[src/rtl/pack_receiver.sv]
// pack_receiver: NoC ejection endpoint with address filtering, length policing and FWFT output FIFO.
module pack_receiver #(
  parameter int DATA_SIZE    = 32,
  parameter int ADDR_SIZE    = 4,
  parameter int ADDR         = 0,
  parameter int MEM_LOG2     = 4,
  parameter int MAX_PACK_LEN = 8
) (
  input  logic                           clk,
  input  logic                           a_rst,
  input  logic [DATA_SIZE+ADDR_SIZE:0]   data_i,
  input  logic                           wr_ready_in,
  output logic                           r_ready_out,
  output logic [DATA_SIZE-1:0]           pkt_data_o,
  output logic                           pkt_last_o,
  output logic                           pkt_valid_o,
  input  logic                           pkt_ready_i,
  output logic [31:0]                    recv_packs,
  output logic [31:0]                    drop_packs,
  output logic                           err_addr,
  output logic                           err_len
);
  localparam int LW = $clog2(MAX_PACK_LEN + 1);
  localparam logic [ADDR_SIZE-1:0] ME = ADDR_SIZE'(ADDR);
  localparam logic [LW-1:0] MAXL = LW'(MAX_PACK_LEN);
  typedef enum logic [1:0] {HEAD, BODY, DROP} state_t;
  state_t state, nxt;
  logic rst_done;
  logic [LW-1:0] len;
  logic [DATA_SIZE:0] mem [2**MEM_LOG2];
  logic [MEM_LOG2-1:0] wp, rp;
  logic [MEM_LOG2:0] cnt;
  logic full, empty, acc, last, hit, over, push, pop;
  // cnt never exceeds the depth, so its MSB alone marks full
  assign full = cnt[MEM_LOG2];
  assign empty = cnt == '0;
  assign r_ready_out = rst_done && (state == DROP || !full);
  assign acc = wr_ready_in && r_ready_out;
  assign last = data_i[DATA_SIZE+ADDR_SIZE];
  assign hit = data_i[DATA_SIZE+:ADDR_SIZE] == ME;
  assign over = !last && (state == HEAD ? MAX_PACK_LEN == 1 : len + 1'b1 == MAXL);
  assign push = acc && (state == BODY || (state == HEAD && hit));
  assign pop = pkt_valid_o && pkt_ready_i;
  assign pkt_valid_o = !empty;
  assign {pkt_last_o, pkt_data_o} = empty ? '0 : mem[rp];
  // an overlength packet is closed early, then its remaining flits are dropped
  always_comb
    nxt = (state == DROP || (state == HEAD && !hit)) ? (last ? HEAD : DROP)
        : over ? DROP : last ? HEAD : BODY;
  always_ff @(posedge clk)
    if (push) mem[wp] <= {last || over, data_i[DATA_SIZE-1:0]};
  always_ff @(posedge clk or posedge a_rst)
    if (a_rst) begin
      state      <= HEAD;
      rst_done   <= 1'b0;
      len        <= '0;
      wp         <= '0;
      rp         <= '0;
      cnt        <= '0;
      recv_packs <= '0;
      drop_packs <= '0;
      err_addr   <= 1'b0;
      err_len    <= 1'b0;
    end else begin
      rst_done <= 1'b1;
      if (acc) state <= nxt;
      if (push) len <= state == HEAD ? LW'(1) : len + 1'b1;
      if (push) wp <= wp + 1'b1;
      if (pop) rp <= rp + 1'b1;
      cnt <= cnt + (MEM_LOG2+1)'(push) - (MEM_LOG2+1)'(pop);
      if (push && (last || over)) recv_packs <= recv_packs + 32'd1;
      if (push && over) err_len <= 1'b1;
      if (acc && state == HEAD && !hit) begin
        drop_packs <= drop_packs + 32'd1;
        err_addr   <= 1'b1;
      end
    end
endmodule

[config.mk]
export PLATFORM = ihp-sg13g2
export DESIGN_NAME = pack_receiver
export DESIGN_NICKNAME = d
export VERILOG_FILES = /design/src/rtl/pack_receiver.sv
export SDC_FILE = /design/constraint.sdc
export NUM_CORES = 1
export LEC_CHECK = 0
export BUFFER_PORTS_ARGS = -buffer_cell sg13g2_buf_2
export CORE_MARGIN = 22
export CORE_UTILIZATION = 35
export CTS_CLUSTER_DIAMETER = 200
export CTS_CLUSTER_SIZE = 5
export DETAILED_ROUTE_END_ITERATION = 10
export RECOVER_POWER = 25
export REMOVE_ABC_BUFFERS = 1
export SLEW_MARGIN = 5
export SYNTH_ARGS = -nofsm -noshare
export SYNTH_HDL_FRONTEND = slang
export SYNTH_SLANG_ARGS = --single-unit
export TNS_END_PERCENT = 5
[constraint.sdc]
create_clock -name clk -period 3.6 [get_ports clk]
set_input_delay 0.36 -clock clk [delete_from_list [all_inputs] [get_ports clk]]
set_output_delay 0.36 -clock clk [all_outputs]
set_load 0.005 [all_outputs]
# Word-level counts from Yosys, hierarchy flattened
# Memories as Yosys holds them, arrays and structs flattened.
# Index checks and enable logic that the tools add are counted.
totals:
  n_memories: 1
  out_inout_bits: 101
  word_cells: 52
  input_bits: 41
  reg_bits: 86
  ramBits: 528
mem_list:
  columns: ["memory", "depth", "word_bits", "read_ports", "rd_clocked_by_memory_dff", "write_ports", "line_no", "source"]
  rows:
  - ["mem", 16, 33, 1, 0, 1, "30", "logic [DATA_SIZE:0] mem [2**MEM_LOG2];"]
classes:
  addsub: 7
  eq_ne: 3
  n_reduce_logical: 22
  muxes: 9
ops:
  columns: ["operator", "n"]
  rows:
  - ["$add A32 B1 Y32 const B", 2]
  - ["$mux W33", 1]
  - ["$add A4 B1 Y4 const B", 3]
  - ["$logic_and A1 B1 Y1", 11]
  - ["$mux W2", 3]
  - ["$add A5 B1 Y5", 1]
  - ["$logic_not A5 Y1", 1]
  - ["$sub A5 B1 Y5", 1]
  - ["$eq A4 B4 Y1 const B", 1]
  - ["$logic_not A1 Y1", 4]
  - ["$logic_not A4 Y1", 1]
  - ["$logic_or A1 B1 Y1", 4]
  - ["$mux W1", 4]
  - ["$mux W4", 1]
  - ["$eq A2 B1 Y1 const B", 1]
  - ["$eq A2 B2 Y1 const B", 1]
  - ["$logic_not A2 Y1", 1]

# Longest topological paths before layout
# Gate-level depths: netlist (run 1).
logic_depth:
  depth_word: 7
  ltp_mapped: 10
  ltp_nobuf: 5

# Least setup slack after synthesis (run 1)
# OpenSTA, ideal clock, no wires.
synth_timing:
  path_kind: "input port to flip-flop"
  from: "input port data_i[34]"
  to: "memory mem[2][10] (netlist bit)"
  arrival_ps: 1311
  setup_ps: 122
  setup_slack_ps: 2167
  path_stages: 8
  path_buffers: 4
  cell_sequence: "nor4_2 nor2_1 buf_4 buf_8 nor4_1 buf_4 buf_8 mux2_1"
synth_via:
  elab_chain_cells: 6
synth_rtl:
  columns: ["element", "line_no", "source"]
  rows:
  - ["from (decl)", "11", "input logic [DATA_SIZE+ADDR_SIZE:0] data_i,"]
  - ["$logic_not A4 Y1", "40", "assign hit = data_i[DATA_SIZE+:ADDR_SIZE] == ME;"]
  - ["$logic_and A1 B1 Y1", "42", "assign push = acc && (state == BODY || (state == HEAD && hit));"]
  - ["$logic_or A1 B1 Y1", "42", null]
  - ["$logic_and A1 B1 Y1", "42", null]
  - ["$mux W1", "51", "if (push) mem[wp] <= {last || over, data_i[DATA_SIZE-1:0]};"]
  - ["$mux W1 (implied by the code)", "51", null]
  - ["to (decl)", "30", null]
# No other way between the ends.

# Worst setup path in the final report (run 1)
layout_timing:
  from: "register rp[2]"
  to: "output port pkt_data_o[27]"
layout_via:
  elab_chain_cells: 2
layout_rtl:
  columns: ["element", "line_no", "source"]
  rows:
  - ["from (decl)", "31", "logic [MEM_LOG2-1:0] wp, rp;"]
  - ["from (signal assigned)", "69", "if (pop) rp <= rp + 1'b1;"]
  - ["$mem_v2 Z16 W33", null, null]
  - ["$mux W33", "45", "assign {pkt_last_o, pkt_data_o} = empty ? '0 : mem[rp];"]
  - ["to (decl)", "14", "output logic [DATA_SIZE-1:0] pkt_data_o,"]
# No other way between the ends.

==> impl_metrics.prom, run 1 <==
# TYPE chip_impl_metric gauge
chip_impl_info{name="outcome",value="finished, violations left"} 1
chip_impl_info{name="failing_checks",value="fanout limit"} 1
chip_impl_metric{name="vias_per_cell",unit=""} 6.15
chip_impl_info{name="hold_start",value="data_i[10]"} 1
chip_impl_metric{name="drtIter0Drc",unit=""} 656
chip_impl_metric{name="place_congestion",unit=""} 0.533
chip_impl_metric{name="worst_r2r_path_depth",unit=""} 8
chip_impl_metric{name="die_extent_in_x",unit="um"} 428
chip_impl_metric{name="layout_overhead_on_the_synthesized_area",unit="%"} 23.7
chip_impl_metric{name="well_tap_count",unit=""} 0
chip_impl_info{name="cts_tree",value="built"} 1
chip_impl_metric{name="dpl-instance-area",unit="um2"} 55900
chip_impl_metric{name="worst-slew-pin-transition",unit="ps"} 1250
chip_impl_metric{name="final_min_period_over_clock_period",unit=""} 0.774
chip_impl_metric{name="critical_path.max_stage_delay",unit="ps"} 310
chip_impl_metric{name="wl",unit="um"} 100000
chip_impl_metric{name="worstSkewPairLatency",unit="ps"} 390
chip_impl_metric{name="report.final.hold_viol_count",unit=""} 0
chip_impl_info{name="path_common_cell",value="buf_1"} 1
chip_impl_metric{name="global_route_wire_length_before_repair",unit="um"} 150000
chip_impl_info{name="ctsRootBufferMaster",value="buf_16"} 1
chip_impl_info{name="crit_path_start_kind",value="register"} 1
chip_impl_info{name="critical_path.cell_chain",value="buf_1 -> buf_1 -> buf_1 -> buf_1 -> mux4_1 -> a22oi_1 -> a21oi_1 -> buf_2"} 1
chip_impl_metric{name="fmax",unit="MHz"} 359
chip_impl_metric{name="synth.distinct_cells",unit=""} 37
chip_impl_metric{name="h-tree-depth",unit=""} 5
chip_impl_metric{name="wl_per_cell",unit="um"} 36.1
chip_impl_metric{name="mappedNetlistArea",unit="um2"} 51600
chip_impl_metric{name="arrival",unit="ps"} 2420
chip_impl_metric{name="die_area",unit="um2"} 183000
chip_impl_metric{name="cts_max_path_buffers",unit=""} 4
chip_impl_metric{name="grt_antenna_before_repair",unit=""} 0
chip_impl_metric{name="cts_buffers",unit=""} 172
chip_impl_metric{name="cts_hold_repair.buffers",unit=""} 0
chip_impl_metric{name="min_period",unit="ps"} 2780
chip_impl_metric{name="route.detailed.drc",unit=""} 0
chip_impl_metric{name="globalRouteOverflowTotal",unit=""} 0
chip_impl_metric{name="maxSlewHeadroom",unit=""} 0.500
chip_impl_metric{name="cts.sink_count",unit=""} 614
chip_impl_info{name="worstHoldPathType",value="primary input to register"} 1
chip_impl_info{name="cp_slowest_cell",value="buf_1"} 1
chip_impl_info{name="worst_r2r_startpoint",value="rst_done"} 1
chip_impl_metric{name="diodes",unit=""} 0
chip_impl_metric{name="drt_pass1_iterations",unit=""} 5
chip_impl_metric{name="vdd_ir_drop_max",unit="V"} 0.00465
chip_impl_metric{name="drtAntennaViolNets",unit=""} 0
chip_impl_info{name="crit_family",value="buffers and inverters"} 1
chip_impl_metric{name="synth_cells",unit=""} 1923
chip_impl_metric{name="number_of_max_fanout_violations_in_the_final_report",unit=""} 1
chip_impl_metric{name="post_route_skew",unit="ps"} 6.68
chip_impl_metric{name="report.power.total",unit="mW"} 24.0
chip_impl_metric{name="num-nets-final",unit=""} 2817
chip_impl_metric{name="worst_hold_path_cells",unit=""} 2
chip_impl_metric{name="critPathRequiredTime",unit="ps"} 3240
chip_impl_metric{name="detailroute.via_count",unit=""} 17100
chip_impl_info{name="commonest_cells_after_routing_fill_and_taps_aside",value="614 x dfrbpq_1, 529 x tiehi, 513 x mux2_1"} 1
chip_impl_info{name="synth_flop_cell",value="dfrbpq_1"} 1
chip_impl_metric{name="buffers_inserted_during_post_cts_setup_optimization",unit=""} 0
chip_impl_metric{name="final-setup-viol-count",unit=""} 0
chip_impl_info{name="final_common_cell",value="dfrbpq_1"} 1
chip_impl_metric{name="avgSynthCellArea",unit="um2"} 26.8
chip_impl_metric{name="cell_area_power_density",unit="nW/um2"} 376
chip_impl_metric{name="report.final.slew_viol_count",unit=""} 0
chip_impl_metric{name="worst_path_max_fanout",unit=""} 8
chip_impl_metric{name="first_global_vias",unit=""} 19200
chip_impl_metric{name="clkTransAtPathRegs",unit="ps"} 20
chip_impl_metric{name="cts.repair.resized",unit=""} 0
chip_impl_info{name="worstHoldEndpoint",value="mem[13][10]"} 1
chip_impl_metric{name="final_layout_size_suffix_gt1_frac",unit=""} 0.100
chip_impl_metric{name="worst-path-buf-inv",unit=""} 5
chip_impl_metric{name="synth-seq-cells",unit=""} 614
chip_impl_info{name="timing.critical_path.to_type",value="output port"} 1
chip_impl_metric{name="hpwl",unit="um"} 73000
chip_impl_metric{name="post_synthesis_sequential_area_ratio",unit=""} 0.583
chip_impl_metric{name="total_leakage_power",unit="nW"} 5660
chip_impl_metric{name="maxCapViolations",unit=""} 0
chip_impl_metric{name="yosysWarnings",unit=""} 1
chip_impl_info{name="crit-reg2reg-capture",value="mem[10][11]"} 1
chip_impl_metric{name="final.fill_count",unit=""} 8155
chip_impl_metric{name="grt_start_max_net_pins",unit=""} 17
chip_impl_metric{name="starting_density_of_the_core",unit=""} 0.352
chip_impl_metric{name="port_buffers",unit=""} 141
chip_impl_metric{name="num_io_pins",unit=""} 142
chip_impl_info{name="criticalPathCategory",value="register to output port"} 1
chip_impl_metric{name="core",unit="um2"} 146000
chip_impl_metric{name="fp-row-count",unit=""} 101
chip_impl_metric{name="global_route.usage.total",unit=""} 0.0708
chip_impl_info{name="rsz0062_at_grt",value="false"} 1
chip_impl_metric{name="die_height",unit="um"} 428
chip_impl_metric{name="reg2reg_setup_slack",unit="ps"} 1100
chip_impl_metric{name="final_area",unit="um2"} 63800
## state kept, by name, summed over array words and instances (netlist names)
signal	flops
mem	528
len	4
cnt	5
err_len	1
wp	4
recv_packs	32
state	2
rp	4
err_addr	1
drop_packs	32
rst_done	1
## area by class of cell
class	count	area (um2)	area share
Clock buffer	177	8030	0.126
Clock inverter	1	5.44	0.0000853
Inverter	11	59.9	0.000939
Multi-Input combinational cell	1067	18800	0.295
Sequential cell	614	30100	0.472
Tie cell	529	3840	0.0602
Timing Repair Buffer	381	2960	0.0464
## cells by family (layout without fill, tap and decap cells)
family	Yosys count	in the layout	share of synthesized area
AOI/OAI and AO/OA	137	137	0.0269
xor gates and xnor gates	76	76	0.0214
other	1	529	0.000141
and+or+nand+nor	209	209	0.0391
buffers and inverters	241	570	0.0508
muxes	645	645	0.278
DFF	614	614	0.583
## worst reg2reg max path: stages, from the launching register on
cell,delay [ps]
dfrbpq_1,170
nand2_1,100
nand2b_1,210
buf_1,180
buf_1,160
nor4_1,860
buf_2,350
buf_2,170
mux2_1,180
## report_power, final
part	switching (mW)	total [mW]	internal [mW]
registers	0.339	10.6	10.3
clock network	2.65	9.78	7.13
logic	1.42	3.57	2.15
total	4.40	24.0	19.6
## cells in the mapped netlist, types with 4 or more instances
library cell | n | area share
and4_1 | 9 | 0.0025
dfrbpq_1 | 614 | 0.58
nand2b_1 | 5 | 0.00088
o21ai_1 | 5 | 0.00088
mux2_1 | 513 | 0.18
buf_8 | 28 | 0.013
nand3_1 | 28 | 0.0049
nor2_1 | 33 | 0.0046
nand2_1 | 22 | 0.0031
and2_1 | 23 | 0.0040
nor3_1 | 10 | 0.0018
nand4_1 | 32 | 0.0068
inv_1 | 11 | 0.0012
nor2b_1 | 8 | 0.0014
a21o_1 | 4 | 0.00099
buf_2 | 37 | 0.0065
buf_4 | 40 | 0.011
buf_1 | 123 | 0.017
nor4_1 | 18 | 0.0038
or2_1 | 5 | 0.00088
xor2_1 | 12 | 0.0034
mux4_1 | 132 | 0.098
a21oi_1 | 58 | 0.010
a22oi_1 | 68 | 0.014
xnor2_1 | 64 | 0.018
## stage by stage
step	cells	util	setup TNS, ps	setup slack [ps]	hold WS, ps
floorplan	2221	-	-1580	-106	264
global placement	2602	0.382	0	717	267
detailed placement	2602	0.382	0	757	271
CTS	2780	0.437	0	691	94.9
global route	2780	0.436	0	545	92.6
finish	2780	0.436	0	815	170
## worst max path at each step
stage / endpoint / start / cells after the start
after floorplan: pkt_data_o[10] / rp[0] / 3
after global routing: pkt_data_o[27] / rp[2] / 8
after global placement: mem[11][8] / data_i[34] / 7
after detailed placement: mem[11][27] / data_i[34] / 7
final: pkt_data_o[27] / rp[2] / 8
after CTS: pkt_data_o[27] / rp[2] / 8
## layer usage
metal | GRT usage | routed length (um)
Metal2 | 0.165 | 51800
Metal3 | 0.121 | 47300
Metal4 | 0.000388 | 1080
Metal5 | 0 | 80
Note: power is estimated with default switching activity, not from simulation.
==> inputs of run 2 (changes only) <==
--- a/config.mk
+++ b/config.mk
@@ -5,6 +5,7 @@
 export SDC_FILE = /design/constraint.sdc
 export NUM_CORES = 1
 export LEC_CHECK = 0
+export ABC_AREA = 1
 export BUFFER_PORTS_ARGS = -buffer_cell sg13g2_buf_2
 export CORE_MARGIN = 22
 export CORE_UTILIZATION = 35
==> constraint.sdc (replaced) <==
create_clock -name clk -period 2.2 [get_ports clk]
set_input_delay 0.22 -clock clk [delete_from_list [all_inputs] [get_ports clk]]
set_output_delay 0.22 -clock clk [all_outputs]
set_load 0.005 [all_outputs]
==> impl_metrics.prom, run 2 <==
# TYPE chip_impl_metric gauge
chip_impl_metric{name="worst_hold_path_cells",unit=""} 3
chip_impl_metric{name="clkTransAtPathRegs",unit="ps"} 20
chip_impl_metric{name="num_io_pins",unit=""} 142
chip_impl_metric{name="fmax",unit="MHz"} 491
chip_impl_metric{name="h-tree-depth",unit=""} 5
chip_impl_metric{name="min_period",unit="ps"} 2040
chip_impl_metric{name="layout_setup_ws",unit="ps"} 165
chip_impl_metric{name="wl",unit="um"} 111000
chip_impl_info{name="leading_post_synthesis_cells_by_instance_count",value="614 x dfrbpq_1, 606 x a21oi_1, 527 x nor2_1"} 1
chip_impl_metric{name="critPathRequiredTime",unit="ps"} 1980
chip_impl_metric{name="port_buffers",unit=""} 141
chip_impl_metric{name="post_route_skew",unit="ps"} 22.0
chip_impl_info{name="yosysMostFrequentCell",value="dfrbpq_1"} 1
chip_impl_info{name="ctsRootBufferMaster",value="buf_16"} 1
chip_impl_info{name="crit_path_start_kind",value="register"} 1
chip_impl_metric{name="maxCapViolations",unit=""} 0
chip_impl_metric{name="first_global_vias",unit=""} 24200
chip_impl_metric{name="vdd_ir_drop_max",unit="V"} 0.0209
chip_impl_metric{name="grt_antenna_before_repair",unit=""} 0
chip_impl_metric{name="route.detailed.drc",unit=""} 0
chip_impl_info{name="outcome",value="finished, violations left"} 1
chip_impl_metric{name="arrival",unit="ps"} 1820
chip_impl_info{name="failing_checks",value="fanout limit"} 1
chip_impl_metric{name="number_of_max_fanout_violations_in_the_final_report",unit=""} 1
chip_impl_metric{name="dr_wl_metal4",unit="um"} 2730
chip_impl_metric{name="die_area",unit="um2"} 184000
chip_impl_metric{name="cell_area_power_density",unit="nW/um2"} 652
chip_impl_metric{name="report.final.hold_viol_count",unit=""} 0
chip_impl_metric{name="die_extent_in_x",unit="um"} 428
chip_impl_metric{name="drtAntennaViolNets",unit=""} 0
chip_impl_metric{name="die_height",unit="um"} 428
chip_impl_metric{name="metal3RoutedLength",unit="um"} 49600
chip_impl_metric{name="num-nets-final",unit=""} 4194
chip_impl_metric{name="post_synthesis_sequential_area_ratio",unit=""} 0.581
chip_impl_metric{name="place_congestion",unit=""} 0.486
chip_impl_metric{name="core",unit="um2"} 147000
chip_impl_metric{name="synth.distinct_cells",unit=""} 33
chip_impl_metric{name="worst_r2r_path_depth",unit=""} 13
chip_impl_info{name="top_register",value="mem"} 1
chip_impl_info{name="synth_flop_cell",value="dfrbpq_1"} 1
chip_impl_metric{name="avgSynthCellArea",unit="um2"} 16.5
chip_impl_metric{name="global_route.usage.total",unit=""} 0.0777
chip_impl_info{name="path_common_cell",value="buf_2"} 1
chip_impl_metric{name="wirelength_metal2",unit="um"} 58300
chip_impl_metric{name="synthDominantCellAreaShare",unit=""} 0.581
chip_impl_info{name="layout_top_registers",value="mem: 528 flops, drop_packs: 32 flops, recv_packs: 32 flops"} 1
chip_impl_metric{name="globalRouteOverflowTotal",unit=""} 0
chip_impl_metric{name="worst-slew-pin-transition",unit="ps"} 338
chip_impl_metric{name="maxSlewHeadroom",unit=""} 0.865
chip_impl_metric{name="cts.sink_count",unit=""} 614
chip_impl_metric{name="well_tap_count",unit=""} 0
chip_impl_info{name="critical_path.cell_chain",value="nand2_1 -> inv_4 -> buf_8 -> buf_2 -> buf_2 -> a22oi_1 -> nand3_1 -> nand3_1 -> a21oi_2 -> buf_2"} 1
chip_impl_metric{name="wl_per_cell",unit="um"} 26.6
chip_impl_metric{name="starting_density_of_the_core",unit=""} 0.353
chip_impl_metric{name="synth-seq-cells",unit=""} 614
chip_impl_metric{name="critical_path.max_stage_delay",unit="ps"} 250
chip_impl_metric{name="final.fill_count",unit=""} 8616
chip_impl_metric{name="total_leakage_power",unit="nW"} 5430
chip_impl_metric{name="yosysWarnings",unit=""} 1
chip_impl_info{name="criticalPathCategory",value="register to output port"} 1
chip_impl_info{name="final_common_cell",value="dfrbpq_1"} 1
chip_impl_metric{name="global_route_wire_length_before_repair",unit="um"} 170000
chip_impl_metric{name="cts_buffers",unit=""} 172
chip_impl_metric{name="final-setup-viol-count",unit=""} 0
chip_impl_metric{name="grt_start_max_net_pins",unit=""} 17
chip_impl_metric{name="largest_reg_flops",unit=""} 528
chip_impl_info{name="worstHoldPathType",value="primary input to register"} 1
chip_impl_metric{name="cts_max_path_buffers",unit=""} 4
chip_impl_info{name="rsz0062_at_grt",value="true"} 1
chip_impl_info{name="synth_largest_area_cell",value="dfrbpq_1"} 1
chip_impl_info{name="commonest_cells_after_routing_fill_and_taps_aside",value="613 x dfrbpq_1, 587 x a21oi_1, 529 x tiehi"} 1
chip_impl_metric{name="drtIter0Drc",unit=""} 1061
chip_impl_metric{name="mappedNetlistArea",unit="um2"} 51700
chip_impl_metric{name="fp-row-count",unit=""} 101
chip_impl_metric{name="drt_pass1_iterations",unit=""} 5
chip_impl_info{name="cts_tree",value="built"} 1
chip_impl_metric{name="diodes",unit=""} 0
chip_impl_metric{name="layout_overhead_on_the_synthesized_area",unit="%"} 28.8
chip_impl_info{name="post_synth_main_area_contributors",value="dfrbpq_1 58%, a21oi_1 11%, nor2_1 7.4%"} 1
chip_impl_metric{name="preCtsSetupSlack",unit="ps"} 159
chip_impl_metric{name="synth_cells",unit=""} 3127
chip_impl_info{name="cp_slowest_cell",value="dfrbpq_1"} 1
chip_impl_metric{name="detailroute.via_count",unit=""} 23600
chip_impl_metric{name="fin_setup_tns",unit="ps"} 0
chip_impl_metric{name="hpwl",unit="um"} 81100
chip_impl_metric{name="vias_per_cell",unit=""} 5.67
chip_impl_metric{name="final_min_period_over_clock_period",unit=""} 0.925
chip_impl_metric{name="report.final.slew_viol_count",unit=""} 0
chip_impl_metric{name="worstSkewPairLatency",unit="ps"} 410
chip_impl_metric{name="worst_path_max_fanout",unit=""} 8
chip_impl_info{name="timing.critical_path.to_type",value="output port"} 1
chip_impl_metric{name="final_layout_size_suffix_gt1_frac",unit=""} 0.102
run 2: cell types whose count changed after synthesis, sizes merged, moves of 18 or more:
cell,previous run,this run
and2,23,2
a21oi,58,606
nand2,24,164
buf,230,271
nand3,28,341
o21ai,5,52
nand4,32,8
mux2,513,13
xnor2,64,42
nor2,35,533
nor4,20,2
mux4,132,0
nand2b,6,259
inv,11,100
run 2: per-stage QoR:
step | total power [mW] | instance area (um2) | std cells | hold slack (ps) | utilization
3_3_place_gp | 27.0 | 58100 | 3957 | 269 | 0.396
2_1_floorplan | 24.2 | 53300 | 3384 | 260 | -
6_report | 43.4 | 66600 | 4157 | 51.9 | 0.455
4_1_cts | 43.4 | 66500 | 4151 | 6.48 | 0.453
5_1_grt | 45.3 | 66600 | 4157 | 6.64 | 0.455
3_5_place_dp | 27.2 | 58100 | 3957 | 275 | 0.396
run 2: metal layers:
metal,part of all wire,GRT usage
Metal3,0.45,0.128
Metal4,0.025,0.000728
Metal5,0.00019,0
Metal2,0.53,0.188
run 2: cells by family after synthesis:
family	Yosys count	share of synthesized area
simple gates	1350	0.215
flops	614	0.581
compound gates	718	0.128
xor+xnor	60	0.0168
other cells	1	0.000140
buf+inv	371	0.0537
mux	13	0.00456
run 2: power breakdown:
| part | internal (mW) | switching (mW) |
|---|---|---|
| sequential | 18.4 | 0.860 |
| clock | 11.7 | 4.42 |
| combinational | 3.28 | 4.81 |
| total | 33.4 | 10.1 |
run 2: timing repair:
item                                   4_1_cts  5_1_grt
setup endpoints to repair                   32       32
pin swaps                                    0        3
hold buffers                                16        6
endpoints found under the hold margin       26       16
setup buffers                                0        0
resized for setup                           26       57
run 2: final timing paths:
| check | start | slack [ps] | to |
|---|---|---|---|
| max | rp[0] | 160 | pkt_data_o[0] |
| min | data_i[12] | 50 | mem[10][12] |
| max reg2reg | state[0] | 240 | mem[15][26] |
| min reg2reg | cnt[0] | 280 | cnt[0] |
| max in group asynchronous | a_rst | 1440 | rp[3] |
| min in group asynchronous | a_rst | 160 | recv_packs[9] |
run 2: critical path: cells and delay by family, from the launching register on:
family | cells | cell delay (ps)
buffers and inverters | 5 | 630
AND/OR/NAND/NOR | 3 | 330
flip-flops | 1 | 250
AO/OA/AOI/OAI | 2 | 210
run 2: final cells by class:
cell class                 count  area [um2]  share of cell area
timing repair buffer         595        5160              0.0774
clock inverter                 1        5.44           0.0000817
clock buffer                 177        8030               0.120
tie                          529        3840              0.0576
inverter                     100         564             0.00847
sequential                   614       30100               0.451
multi-input combinational   2141       19000               0.284
==> inputs of run 3 (changes only) <==
--- a/config.mk
+++ b/config.mk
@@ -7,6 +7,7 @@
 export LEC_CHECK = 0
 export ABC_AREA = 1
 export BUFFER_PORTS_ARGS = -buffer_cell sg13g2_buf_2
+export CORE_ASPECT_RATIO = 0.7
 export CORE_MARGIN = 22
 export CORE_UTILIZATION = 35
 export CTS_CLUSTER_DIAMETER = 200
==> impl_metrics.prom, run 3 (synthesis results as in run 2) <==
# TYPE chip_impl_metric gauge
chip_impl_metric{name="worstSkewPairLatency",unit="ps"} 400
chip_impl_info{name="ctsRootBufferMaster",value="buf_16"} 1
chip_impl_metric{name="die_area",unit="um2"} 184000
chip_impl_info{name="worst_r2r_startpoint",value="state[0]"} 1
chip_impl_metric{name="numPlacedInstances",unit=""} 3969
chip_impl_metric{name="number_of_max_fanout_violations_in_the_final_report",unit=""} 1
chip_impl_metric{name="drtAntennaViolNets",unit=""} 0
chip_impl_metric{name="report.final.hold_viol_count",unit=""} 0
chip_impl_metric{name="largest_reg_flops",unit=""} 528
chip_impl_metric{name="report.power.total",unit="mW"} 43.8
chip_impl_metric{name="final.fill_count",unit=""} 8459
chip_impl_metric{name="num_io_pins",unit=""} 142
chip_impl_metric{name="post-route-util",unit=""} 0.459
chip_impl_info{name="path_common_cell",value="buf_2"} 1
chip_impl_metric{name="global_route.usage.total",unit=""} 0.0815
chip_impl_metric{name="wirelength_metal2",unit="um"} 55200
chip_impl_metric{name="h-tree-depth",unit=""} 5
chip_impl_info{name="crit_family",value="buffers and inverters"} 1
chip_impl_metric{name="detailroute.via_count",unit=""} 23500
chip_impl_metric{name="port_buffers",unit=""} 141
chip_impl_metric{name="wl",unit="um"} 116000
chip_impl_metric{name="diodes",unit=""} 0
chip_impl_info{name="hold_start",value="data_i[30]"} 1
chip_impl_metric{name="critical_path_cell_count",unit=""} 10
chip_impl_info{name="timing.critical_path.to_type",value="output port"} 1
chip_impl_info{name="timing.critical_path.to",value="pkt_data_o[28]"} 1
chip_impl_metric{name="well_tap_count",unit=""} 0
chip_impl_metric{name="grt_antenna_before_repair",unit=""} 0
chip_impl_info{name="critical_path.cell_chain",value="buf_2 -> nor2_2 -> buf_2 -> buf_4 -> buf_4 -> a21oi_1 -> nand3_1 -> nand3_1 -> a21oi_2 -> buf_2"} 1
chip_impl_metric{name="globalRouteOverflowTotal",unit=""} 0
chip_impl_metric{name="drt_pass1_iterations",unit=""} 5
chip_impl_info{name="crit-reg2reg-capture",value="mem[7][32]"} 1
chip_impl_metric{name="p_int",unit="mW"} 33.5
chip_impl_metric{name="num-nets-final",unit=""} 4204
chip_impl_metric{name="share_seq_of_total_power",unit=""} 0.440
chip_impl_metric{name="worst-slew-pin-transition",unit="ps"} 307
chip_impl_metric{name="fmax",unit="MHz"} 497
chip_impl_metric{name="final_min_period_over_clock_period",unit=""} 0.914
chip_impl_metric{name="arrival",unit="ps"} 1790
chip_impl_metric{name="reg2reg_setup_slack",unit="ps"} 220
chip_impl_metric{name="metal3RoutedLength",unit="um"} 58400
chip_impl_metric{name="worst-path-buf-inv",unit=""} 5
chip_impl_metric{name="finalNonFillerCells",unit=""} 4167
chip_impl_metric{name="route.detailed.drc",unit=""} 0
chip_impl_info{name="cp_slowest_cell",value="dfrbpq_2"} 1
chip_impl_info{name="crit_path_start_kind",value="register"} 1
chip_impl_metric{name="vdd_ir_drop_max",unit="V"} 0.00916
chip_impl_metric{name="place_congestion",unit=""} 0.476
chip_impl_metric{name="first_global_vias",unit=""} 24700
chip_impl_metric{name="cts_buffers",unit=""} 172
chip_impl_metric{name="final-setup-viol-count",unit=""} 0
chip_impl_metric{name="cell_area_power_density",unit="nW/um2"} 655
chip_impl_info{name="commonest_cells_after_routing_fill_and_taps_aside",value="613 x dfrbpq_1, 592 x a21oi_1, 529 x tiehi"} 1
chip_impl_metric{name="wl_per_cell",unit="um"} 27.8
chip_impl_metric{name="cts.sink_count",unit=""} 614
chip_impl_info{name="final_common_cell",value="dfrbpq_1"} 1
chip_impl_metric{name="cts_max_path_buffers",unit=""} 4
chip_impl_metric{name="min_period",unit="ps"} 2010
chip_impl_metric{name="clkTransAtPathRegs",unit="ps"} 20
chip_impl_metric{name="vias_per_cell",unit=""} 5.64
chip_impl_metric{name="maxSlewHeadroom",unit=""} 0.877
chip_impl_metric{name="critical_path.max_stage_delay",unit="ps"} 260
chip_impl_metric{name="hold-worst-slack",unit="ps"} 50.8
chip_impl_metric{name="dr_wl_metal4",unit="um"} 2230
chip_impl_metric{name="power_frac_clock",unit=""} 0.368
chip_impl_metric{name="core",unit="um2"} 146000
chip_impl_info{name="cts_tree",value="built"} 1
chip_impl_info{name="top_register",value="mem"} 1
chip_impl_metric{name="total_leakage_power",unit="nW"} 5400
chip_impl_metric{name="report.final.slew_viol_count",unit=""} 0
chip_impl_metric{name="grt_start_max_net_pins",unit=""} 17
chip_impl_metric{name="die_extent_in_x",unit="um"} 504
chip_impl_info{name="crit_start",value="rp[0]"} 1
chip_impl_metric{name="power.switching_fraction",unit=""} 0.235
chip_impl_info{name="failing_checks",value="fanout limit"} 1
chip_impl_info{name="criticalPathCategory",value="register to output port"} 1
chip_impl_info{name="outcome",value="finished, violations left"} 1
chip_impl_metric{name="die_height",unit="um"} 366
chip_impl_metric{name="final_layout_size_suffix_gt1_frac",unit=""} 0.106
chip_impl_metric{name="worst_r2r_path_depth",unit=""} 12
chip_impl_metric{name="critPathRequiredTime",unit="ps"} 1980
chip_impl_metric{name="hpwl",unit="um"} 86300
chip_impl_metric{name="power_frac_comb",unit=""} 0.192
chip_impl_metric{name="global_route_wire_length_before_repair",unit="um"} 176000
chip_impl_info{name="layout_top_registers",value="mem: 528 flops, drop_packs: 32 flops, recv_packs: 32 flops"} 1
chip_impl_metric{name="drtIter0Drc",unit=""} 913
chip_impl_metric{name="power.net_switching",unit="mW"} 10.3
chip_impl_info{name="worstHoldPathType",value="primary input to register"} 1
chip_impl_info{name="rsz0062_at_grt",value="true"} 1
chip_impl_metric{name="post_route_skew",unit="ps"} 26.0
chip_impl_metric{name="worst_path_max_fanout",unit=""} 8
chip_impl_metric{name="starting_density_of_the_core",unit=""} 0.355
chip_impl_metric{name="layout_overhead_on_the_synthesized_area",unit="%"} 29.3
chip_impl_metric{name="maxCapViolations",unit=""} 0
chip_impl_metric{name="fp-row-count",unit=""} 84
==> run 3: what timing repair did <==
action / 4_1_cts / 5_1_grt
setup endpoints to repair: 33 / 54
resized for setup: 27 / 93
hold buffers: 17 / 1
endpoints found under the hold margin: 28 / 1
pin swaps: 2 / 7
setup buffers: 0 / 2
==> run 3: per-layer routing <==
layer / vias to the layer above / part of all wire / global-route usage
Metal4: 8 / 0.019 / 0.00148
Metal5: - / 0.00034 / 0
Metal2: 10700 / 0.48 / 0.175
Metal3: 346 / 0.50 / 0.152
Metal1: 12500 / - / -
==> run 3: per-stage QoR <==
stage | TNS [ps] | setup slack [ps] | cell area [um2]
finish | 0 | 189 | 66900
global route | -120 | -21.8 | 66900
CTS | -116 | -46.7 | 66700
detailed placement | 0 | 154 | 58300
global placement | 0 | 114 | 58300
floorplan | -234110 | -2700 | 53300
==> run 3: worst min path at each step <==
stage | endpoint | slack (ps) | cells after the start
final | mem[11][30] | 50 | 3
after global routing | mem[4][26] | 3 | 3
after CTS | mem[11][30] | 0.7 | 3
after detailed placement | cnt[0] | 280 | 1
after global placement | cnt[0] | 270 | 1
after floorplan | cnt[0] | 260 | 1
==> run 3: final cells by class <==
class / instances / area [um2] / area share
clock buffers: 177 / 8030 / 0.120
clock inverters: 1 / 5.44 / 0.0000813
inverters: 100 / 570 / 0.00851
multi-input cells: 2141 / 18900 / 0.283
flip-flops and latches: 614 / 30100 / 0.450
tie cells: 529 / 3840 / 0.0574
repair buffers: 605 / 5450 / 0.0815
==> run 3: power groups by stage <==
| stage | Combinational (mW) | Clock [mW] | Sequential, mW |
|---|---|---|---|
| 3_3_place_gp | 7.86 | 0 | 19.3 |
| 5_1_grt | 9.41 | 16.8 | 19.5 |
| 3_5_place_dp | 7.97 | 0 | 19.4 |
| 4_1_cts | 8.15 | 16.2 | 19.3 |
| 6_report | 8.41 | 16.1 | 19.3 |
| 2_1_floorplan | 4.89 | 0 | 19.3 |
==> run 3: tightest hold or removal path, delay by kind of cell <==
family                 cells  cell delay, ps
AOI/OAI and AO/OA          1              70
buffers and inverters      2             110
